## config.mk

```make
export PLATFORM = asap7
export DESIGN_NAME = instr_fetch
export DESIGN_NICKNAME = d
export VERILOG_FILES = /design/src/rtl/instr_fetch.sv
export SDC_FILE = /design/constraint.sdc
export NUM_CORES = 1
export LEC_CHECK = 0
export BUFFER_PORTS_ARGS = -buffer_cell BUFx2_ASAP7_75t_R
export CORE_UTILIZATION = 35
export CORNER = TC
export DETAILED_ROUTE_END_ITERATION = 12
export GPL_TIMING_DRIVEN = 0
export PLACE_DENSITY = 0.7
export SLEW_MARGIN = 30
export SYNTH_ARGS = -nofsm -noshare
export SYNTH_HDL_FRONTEND = slang
export SYNTH_SLANG_ARGS = --single-unit
```

## constraint.sdc

```tcl
# times in ps, capacitances in fF
create_clock -name clk -period 450 [get_ports clk]
set_clock_uncertainty 20 [all_clocks]
set_input_delay 90 -clock clk [delete_from_list [all_inputs] [get_ports clk]]
set_output_delay 90 -clock clk [all_outputs]
set_load 10 [all_outputs]
```

## src/rtl/instr_fetch.sv

```systemverilog
// instr_fetch: PC-driven fetch stage issuing reads to a 1-cycle synchronous memory
// and holding each returned word behind a valid/ready handshake to the decoder.
module instr_fetch #(
  parameter int ADDR_W = 8,
  parameter int DATA_W = 16,
  parameter int CNT_W  = 16
) (
  input  logic              clk,
  input  logic              reset,
  input  logic              run,
  input  logic              flush,
  input  logic [ADDR_W-1:0] pc,
  output logic              pc_incr,
  output logic              mem_en,
  output logic [ADDR_W-1:0] mem_addr,
  input  logic [DATA_W-1:0] mem_rdata,
  output logic [DATA_W-1:0] instr,
  output logic [ADDR_W-1:0] instr_addr,
  output logic              instr_valid,
  input  logic              instr_ready,
  output logic [CNT_W-1:0]  fetch_count
);
  typedef enum logic [1:0] {IDLE, ISSUE, WAIT, HOLD} state_e;
  state_e              state_q;
  logic [ADDR_W-1:0]   issue_addr_q;
  logic                pc_incr_q;
  logic [DATA_W-1:0]   instr_q;
  logic [ADDR_W-1:0]   instr_addr_q;
  logic                instr_valid_q;
  logic [CNT_W-1:0]    fetch_count_q;
  assign mem_en      = state_q == ISSUE;
  assign mem_addr    = mem_en ? pc : '0;
  assign pc_incr     = pc_incr_q;
  assign instr       = instr_q;
  assign instr_addr  = instr_addr_q;
  assign instr_valid = instr_valid_q;
  assign fetch_count = fetch_count_q;
  // pc_incr defaults low every cycle so it can only pulse on the WAIT->HOLD edge
  always_ff @(posedge clk or negedge reset) begin
    if (!reset) begin
      state_q       <= IDLE;
      issue_addr_q  <= '0;
      pc_incr_q     <= 1'b0;
      instr_q       <= '0;
      instr_addr_q  <= '0;
      instr_valid_q <= 1'b0;
      fetch_count_q <= '0;
    end else begin
      pc_incr_q <= 1'b0;
      if (flush) begin
        instr_valid_q <= 1'b0;
        state_q       <= run ? ISSUE : IDLE;
      end else begin
        case (state_q)
          IDLE:  state_q <= run ? ISSUE : IDLE;
          ISSUE: begin
            issue_addr_q <= pc;
            state_q      <= WAIT;
          end
          WAIT: begin
            instr_q       <= mem_rdata;
            instr_addr_q  <= issue_addr_q;
            instr_valid_q <= 1'b1;
            pc_incr_q     <= 1'b1;
            state_q       <= HOLD;
          end
          HOLD: if (instr_ready) begin
            fetch_count_q <= fetch_count_q + 1'b1;
            instr_valid_q <= 1'b0;
            state_q       <= run ? ISSUE : IDLE;
          end
          default: state_q <= IDLE;
        endcase
      end
    end
  end
endmodule

```

==> results of run 1 <==
-- kinds of logic after synthesis --
group                     synth area share (%)
other                                    0.124
buffers and inverters                     8.37
AOI/OAI and AO/OA                         10.5
DFF                                       55.8
and+or+nand+nor                           18.2
xor gates and xnor gates                  6.97
-- worst register-to-register path: stages (launching register included) --
cell         delay [ps]
DFFASRHQNx1          79
NOR2x1               42
NAND2x1              51
INVx2                37
BUFx3                39
NAND2x1              14
OA21x2               23
-- layout make-up --
type / count / area [µm²]
timing repair buffer: 81 / 6.28
tap: 72 / 2.10
buffer: 11 / 0.889
tie: 52 / 2.27
inverter: 47 / 2.07
clock buffer: 5 / 0.365
multi-input combinational: 125 / 12.6
sequential: 52 / 19.7
clock inverter: 1 / 0.0729
fill: 524 / 50.7
-- flip-flops by register name, summed over array words and instances, names as in the netlist --
signal / flops
instr_valid: 1
fetch_count: 16
state_q: 2
instr_addr: 8
instr: 16
pc_incr: 1
issue_addr_q: 8
-- stage by stage --
stage | utilization [%] | setup slack [ps] | hold slack [ps]
global placement | 46.8 | 94.5 | 49.7
CTS | 47.8 | 29.0 | 6.42
detailed placement | 47.3 | 94.8 | 50.2
finish | 47.8 | 31.1 | 8.52
global route | 47.8 | 17.9 | 3.57
floorplan | - | 121 | 48.8
-- path summary, 6_finish.rpt --
check                                             end                         from  slack [ps]  depth (start not counted)
hold / removal             fetch_count[6]$_DFFE_PN0P_                        reset           9                          1
min in group clk              instr_valid$_DFFE_PN0P_                        flush          26                          2
hold reg to reg             instr_addr[2]$_DFFE_PN0P_  issue_addr_q[2]$_DFFE_PN0P_          47                          2
setup reg to reg            instr_addr[4]$_DFFE_PN0P_       state_q[1]$_DFFE_PN0P_         133                          6
max in group asynchronous        instr[9]$_DFFE_PN0P_                        reset         316                          3
setup / recovery                          mem_addr[6]       state_q[0]$_DFFE_PN0P_          31                          5
-- cell usage in the layout (no fill, tap or decap) --
cell type | netlist | final
OA21x2 | 19 | 19
OR5x1 | 5 | 5
AO21x1 | 19 | 19
AND3x1 | 25 | 25
NOR2x1 | 3 | 3
OR4x1 | 6 | 6
OR3x1 | 9 | 9
DFFASRHQNx1 | 52 | 52
INVx1 | 46 | 46
BUFx12f | 0 | 2
BUFx2 | 9 | 93
BUFx6f | 1 | 1
AND2x2 | 3 | 3
NAND2x1 | 18 | 18
BUFx3 | 1 | 1
INVx3 | 0 | 1
INVx2 | 1 | 1
XNOR2x2 | 11 | 11
OR2x2 | 2 | 2
TIEHIx1 | 1 | 52
OAI21x1 | 1 | 1
XNOR2x1 | 4 | 4
-- per-layer routing --
metal | vias to the layer above | wire length, µm
M4 | 61 | 54
M6 | 0 | 0
M7 | - | 0
M2 | 1334 | 267
M3 | 135 | 335
M1 | 965 | -
M5 | 0 | 55
-- power groups by stage --
stage                     Sequential, µW  Combinational [µW]  Clock, µW
after detailed placement             205                 293          0
after global placement               204                 290          0
after CTS                            200                 294       55.5
after global routing                 202                 302       59.1
after floorplan                      202                 232          0
final                                199                 291       53.6
==> run summary, run 1 <==
Outcome: finished clean
Pint: 279 µW
Worst Tran Pin Value: 70.1 ps
Worst-skew pair later-pin latency: 57 ps
Synth-to-layout area growth: 31.3%
CP Capture Type: primary output
Clk buf depth: 2
DP Cell Count: 440
IO Pins: 80
Share of cells above drive strength 1: 35.8%
Number of global-route vias before repair: 2,449
TNS Setup: 0 ps
Core Footprint: 97.1 µm²
Cell repeated most along the worst path: BUFx2
Grt ovf: 0
Switching Share: 48.8%
N_diodes: 0
Routing usage on M2: 13.1%
H-tree depth: 2
Worst EP required: 340 ps
Yosys top cell area share: 55.8%
Top cells by area, synth: DFFASRHQNx1 (56%), AND3x1 (6.2%), INVx1 (5.7%)
Slowest stage delay, CP: 81 ps
Final Non-Filler Cells: 446
Top-count cell post-synth: DFFASRHQNx1
Ys async rst share: 100%
Relative slew slack: 78.1%
DRT Wirelength: 712 µm
Post-DP HPWL: 568 µm
Synth warn: 1
PwrDens: 11,700 nW/µm²
Prevailing post-synth register cell: DFFASRHQNx1
WS Path Type: reg2out
Clock slew at reported path FFs: 44 ps
Hold_buf cts: 0
Period minus WS final: 419 ps
Vias per cell: 5.59
DRT Pass-1 Iters: 3
Post-CTS Setup Inserts: 0
Logic pwr share: 53.5%
Initial cell density of the core: 36.4%
Pwr Total: 544 µW
M3 Track Usage GR: 11.8%
Final Hold Fails: 0
CP top delay family: buffers and inverters
Gate Count Post-Synth: 236
CTS tree: built
Resize count post-CTS: 0
# setup viols final: 0
Synth top cells by count: DFFASRHQNx1 (52), INVx1 (46), AND3x1 (25), AO21x1 (19), OA21x2 (19)
Switch Pwr: 265 µW
Largest area contributor in the netlist: DFFASRHQNx1
Routing usage on M4: 2.12%
Nets: 404
Maximum vdd drop: 4.70 mV
First DRT Iteration DRCs: 48
Crit path max fanout: 10
Busiest layer in global routing: M2
Hold WC Path Type: in2async
Max Freq: 2.39 GHz
Antenna Nets Post-Route: 0
Drt wl/cell: 1.60 µm
Period utilization: 93.1%
Worst Setup Start Kind: register
Clock Power Share: 9.8%
Placed Area: 46.0 µm²
First-pass GRT wire length: 1160 µm
Post-synthesis sequential area ratio: 55.8%
Reg power frac: 36.7%
DR vias: 2,495
CP cell instances: BUFx2 > INVx1 > BUFx2 > AND3x1 > BUFx2
Unique masters post-synth: 20
Port Buffers: 79
Die H: 12.0 µm
Max Cap Viol: 0
Slew Viols, Final: 0
Die Width: 12.0 µm
CTS root buf: BUFx2
Total GRT Usage: 6.14%
Post-synthesis area per instance: 0.150 µm²
Die ar.: 145 µm²
Clock sink total: 52
Finished layout cell area: 46.4 µm²
Slowest CP cell: DFFASRHQNx1
Largest net degree at the start of global routing: 23
Placer Congestion: 0.512
WP buf/inv: 4
Remaining DRCs: 0
Leakage: 0.0304 µW
Cell row count: 36
CTS buffer count: 5
CP arrival: 309 ps
#FFs+latches synth: 52
Cell area after synthesis: 35.3 µm²
RSZ-0062 raised after global routing: no
No activity file was read; power rests on OpenSTA's default activity.
==> run 2, diff against run 1 <==
--- a/config.mk
+++ b/config.mk
@@ -11,6 +11,7 @@
 export DETAILED_ROUTE_END_ITERATION = 12
 export GPL_TIMING_DRIVEN = 0
 export PLACE_DENSITY = 0.7
+export REMOVE_ABC_BUFFERS = 1
 export SLEW_MARGIN = 30
 export SYNTH_ARGS = -nofsm -noshare
 export SYNTH_HDL_FRONTEND = slang
==> run 2 against run 1 <==
- combinational power decreased by 2%
- register-to-register slack got worse by 92 ps
- flip-flop and latch count stayed put
- sequential power grew 2%
- clock power is 49% higher
- wire length fell by 2.8%
- highest routed layer unchanged
==> run summary, run 2 (synthesis results as in run 1) <==
IO Pins: 80
Port Buffers: 79
Max Freq: 2.33 GHz
TNS Setup: 0 ps
Grt ovf: 0
# setup viols final: 0
Period minus WS final: 429 ps
Flop2flop setup slack: 41 ps
Largest net degree at the start of global routing: 23
Period utilization: 95.3%
CTS tree: built
Worst EP required: 340 ps
Reg2Reg Depth: 5
Clock Power Share: 14.1%
Slew Viols, Final: 0
Worst Setup Start Kind: register
PwrDens: 12,300 nW/µm²
Number of global-route vias before repair: 2,443
Antenna Nets Post-Route: 0
Final Hold Fails: 0
Share of cells above drive strength 1: 34.7%
Register area: 19.7 µm²
Crit path max fanout: 12
Fill cell count: 521
Most frequent cells in the layout: BUFx2 (84), DFFASRHQNx1 (52), TIEHIx1 (52), INVx1 (46), AND3x1 (25)
Switching Share: 47.0%
First DRT Iteration DRCs: 56
DR vias: 2,463
Placer Congestion: 0.512
Switch Pwr: 267 µW
H-tree depth: 2
N_diodes: 0
Pwr Total: 568 µW
Worst Tran Pin Value: 141 ps
Multi-input gate area: 12.7 µm²
Maximum vdd drop: 3.64 mV
Crit path capture: mem_addr[2]
CTS root buf: BUFx2
CP Capture Type: primary output
Relative slew slack: 56.1%
Worst-skew pair later-pin latency: 58 ps
Total GRT Usage: 5.96%
Crit path launch: state_q[0]$_DFFE_PN0P_
Post-DP HPWL: 517 µm
R2r startpoint: state_q[1]$_DFFE_PN0P_
Nets: 394
Reg power frac: 35.7%
Die Width: 12.0 µm
First-pass GRT wire length: 1150 µm
Pint: 301 µW
Remaining DRCs: 0
Clk buf depth: 2
DRT Pass-1 Iters: 3
Logic pwr share: 50.2%
Vias per cell: 5.62
Max Cap Viol: 0
Worst r2r dst: instr_addr[6]$_DFFE_PN0P_
Clock slew at reported path FFs: 45 ps
Core Footprint: 97.1 µm²
Finished layout cell area: 46.2 µm²
WS Path Type: reg2out
Leakage: 0.0299 µW
DRT Wirelength: 692 µm
RSZ-0062 raised after global routing: no
Synth-to-layout area growth: 30.7%
Cell row count: 36
Drt wl/cell: 1.58 µm
Die ar.: 145 µm²
Hold WC Path Type: in2async
Final Util: 47.6%
CP arrival: 319 ps
Outcome: finished clean
Die H: 12.0 µm
Clock sink total: 52
Placed Area: 45.1 µm²
Initial cell density of the core: 36.4%
CTS buffer count: 5
Commonest non-fill, non-tap cell in the layout: BUFx2
==> run 2: power groups by stage <==
stage,Sequential (µW),Clock [µW],Combinational (µW)
floorplan,206,0,225
global placement,209,0,282
detailed placement,209,0,285
CTS,204,82.2,288
global route,206,85.6,295
finish,203,79.9,285
==> run 2: final cells by class <==
class	count	share of cell area, %
repair buffers	82	13.9
well taps	72	4.55
inverters	47	4.48
clock buffers	8	2.05
flip-flops and latches	52	42.7
tie cells	52	4.92
multi-input cells	125	27.5
==> run 2: metal layers <==
metal / vias up / global-route usage (%) / wire length [µm]
M1: 947 / - / -
M2: 1346 / 12.8 / 264
M3: 121 / 11.8 / 336
M4: 49 / 2.69 / 59
M5: 0 / 1.96 / 32
M6: 0 / 0 / 0
M7: - / 0 / 0
==> run 2: repair_timing <==
item                       CTS  global route
hold buffers                 0             0
resized for setup            0             1
setup buffers                1             0
setup endpoints to repair   10             8
==> run 2: through the flow <==
| step | setup WS [ps] | hold WS, ps | instances |
|---|---|---|---|
| after floorplan | 80.4 | 48.8 | 276 |
| after detailed placement | 8.04 | 49.7 | 429 |
| after CTS | 0.645 | 8.61 | 438 |
| after global placement | 12.8 | 49.7 | 427 |
| final | 21.0 | 9.95 | 438 |
| after global routing | 7.50 | 5.16 | 438 |
==> run 2: worst min path at each step <==
stage / start / end / slack, ps / cells after the start
after floorplan: reset / fetch_count[0]$_DFFE_PN0P_ / 49 / 0
after global placement: instr[7]$_DFFE_PN0P_ / instr[7]$_DFFE_PN0P_ / 50 / 2
after detailed placement: instr[1]$_DFFE_PN0P_ / instr[1]$_DFFE_PN0P_ / 50 / 2
after CTS: reset / fetch_count[14]$_DFFE_PN0P_ / 9 / 1
after global routing: reset / fetch_count[8]$_DFFE_PN0P_ / 5 / 1
final: reset / fetch_count[8]$_DFFE_PN0P_ / 10 / 1
==> run 2: worst max-delay path, stage by stage, from the launching register on <==
cell and delay (ps):
DFFASRHQNx1 111, INVx1 72, AND3x1 37, BUFx2 38
==> run 3, diff against run 2 <==
--- a/config.mk
+++ b/config.mk
@@ -8,6 +8,7 @@
 export BUFFER_PORTS_ARGS = -buffer_cell BUFx2_ASAP7_75t_R
 export CORE_UTILIZATION = 35
 export CORNER = TC
+export CTS_BUF_LIST = BUFx4_ASAP7_75t_R BUFx8_ASAP7_75t_R
 export DETAILED_ROUTE_END_ITERATION = 12
 export GPL_TIMING_DRIVEN = 0
 export PLACE_DENSITY = 0.7
@@ -16,3 +17,4 @@
 export SYNTH_ARGS = -nofsm -noshare
 export SYNTH_HDL_FRONTEND = slang
 export SYNTH_SLANG_ARGS = --single-unit
+export TNS_END_PERCENT = 100
==> run 3 against run 2 <==
- design area down 0.25%
- wire length up 0.43%
- maximum frequency up 0.33%
- clock power down 10%
- critical path depth unchanged
- count of clock-buffer cells in the layout down 2
- flip-flop and latch count unchanged
- sequential power about the same
- via count up 0.93%
- critical endpoint is now mem_addr[3]
- largest cell class unchanged
- highest routed layer unchanged
==> run summary, run 3 (synthesis results as in run 1) <==
Leakage: 0.0297 µW
Routing usage on M4: 2.69%
Hold WC Path Type: in2async
Core Footprint: 97.1 µm²
M4 routed WL: 61 µm
CP arrival: 318 ps
Slowest CP cell: DFFASRHQNx1
TNS Setup: 0 ps
Period minus WS final: 428 ps
Placer Congestion: 0.512
Grt ovf: 0
Post-DP HPWL: 517 µm
Worst-skew pair later-pin latency: 58 ps
PwrDens: 12,200 nW/µm²
Vias per cell: 5.68
Routed M2 length: 265 µm
Commonest non-fill, non-tap cell in the layout: BUFx2
WS Path Type: reg2out
DR vias: 2,486
Reg2Reg Depth: 5
Die H: 12.0 µm
Busiest layer in global routing: M2
Maximum vdd drop: 3.65 mV
Most frequent cells in the layout: BUFx2 (79), DFFASRHQNx1 (52), TIEHIx1 (52), INVx1 (46), AND3x1 (25)
Worst r2r dst: instr_addr[6]$_DFFE_PN0P_
Slew Viols, Final: 0
Cell row count: 36
Port Buffers: 79
Share of cells above drive strength 1: 34.7%
Period utilization: 95.0%
Final Non-Filler Cells: 438
Total GRT Usage: 5.98%
Die ar.: 145 µm²
DP Cell Count: 429
CTS tree: built
Outcome: finished clean
RSZ-0062 raised after global routing: no
Worst Setup Start Kind: register
CTS buffer count: 5
Slowest stage delay, CP: 108 ps
N_diodes: 0
R2r startpoint: state_q[1]$_DFFE_PN0P_
IO Pins: 80
Final Hold Fails: 0
Hold_buf cts: 0
Die Width: 12.0 µm
Flop2flop setup slack: 43 ps
Synth-to-layout area growth: 30.4%
Clk buf depth: 2
Max Freq: 2.34 GHz
First-pass GRT wire length: 1160 µm
Clock sink total: 52
CP top delay family: buffers and inverters
First DRT Iteration DRCs: 65
DR WL M3: 336 µm
Relative slew slack: 56.0%
Remaining DRCs: 0
DRT Pass-1 Iters: 3
Nets: 394
# setup viols final: 0
Largest net degree at the start of global routing: 23
H-tree depth: 2
Max Cap Viol: 0
CTS root buf: BUFx4
Antenna Nets Post-Route: 0
CP Capture Type: primary output
DRT Wirelength: 695 µm
Drt wl/cell: 1.59 µm
M3 Track Usage GR: 11.8%
Number of global-route vias before repair: 2,475
Initial cell density of the core: 36.4%
CP cell instances: INVx1 > AND3x1 > BUFx2
Worst EP required: 340 ps
Crit path max fanout: 12
Routing usage on M2: 13.0%
Clock slew at reported path FFs: 28 ps
Worst Tran Pin Value: 141 ps
WP buf/inv: 2
run 3: changes by cell type in the layout (fill, tap and decap cells not counted):
| cell | change |
|---|---|
| INVx2 | +2 |
| BUFx4f | -1 |
| BUFx2 | -5 |
| BUFx10 | -2 |
| BUFx6f | +1 |
| BUFx4 | +5 |
run 3: how the worst max path moves through the flow:
stage                                      start                        end  slack [ps]  cells after the start
after CTS                 state_q[1]$_DFFE_PN0P_  instr_addr[6]$_DFFE_PN0P_           5                      5
after global placement    state_q[1]$_DFFE_PN0P_  instr_addr[4]$_DFFE_PN0P_          13                      5
after floorplan           state_q[1]$_DFFE_PN0P_  instr_addr[0]$_DFFE_PN0P_          80                      5
after global routing      state_q[0]$_DFFE_PN0P_                mem_addr[2]          11                      3
final                     state_q[0]$_DFFE_PN0P_                mem_addr[3]          22                      3
after detailed placement  state_q[1]$_DFFE_PN0P_  instr_addr[7]$_DFFE_PN0P_           8                      5
run 3: per-stage QoR:
step	cell area (µm²)	setup WS (ps)	utilization, %	total power (µW)	hold slack [ps]
final	46.1	22.4	47.4	562	13.0
after global routing	46.1	11.3	47.4	579	11.3
after CTS	46.0	4.77	47.4	566	13.1
after detailed placement	45.1	8.04	46.4	494	49.7
after global placement	44.5	12.8	45.9	491	49.7
after floorplan	36.7	80.4	-	431	48.8
run 3: routing by layer:
| metal | share of wire [%] | up-vias |
|---|---|---|
| M1 | - | 947 |
| M2 | 38 | 1357 |
| M3 | 48 | 134 |
| M4 | 8.8 | 48 |
| M5 | 4.5 | 0 |
| M6 | 0 | 0 |
| M7 | 0 | - |
run 3: where the power goes:
| group | leakage, µW | total (µW) | internal, µW | switching (µW) |
|---|---|---|---|---|
| Clock | 0.000938 | 71.7 | 28.9 | 42.8 |
| Sequential | 0.00906 | 204 | 180 | 23.6 |
| Combinational | 0.0197 | 286 | 84.5 | 201 |
run 3: what timing repair did:
item / in CTS / in global routing
resized for setup: 0 / 1
endpoints found under the setup margin: 9 / 8
gates cloned: 0 / 0
setup buffers: 1 / 0
run 3: cell type report:
type | count | area [µm²]
Clock buffer | 6 | 0.685
Timing Repair Buffer | 82 | 6.43
Fill cell | 520 | 51.0
Tap cell | 72 | 2.10
Inverter | 47 | 2.07
Sequential cell | 52 | 19.7
Tie cell | 52 | 2.27
Clock inverter | 2 | 0.117
Multi-Input combinational cell | 125 | 12.7
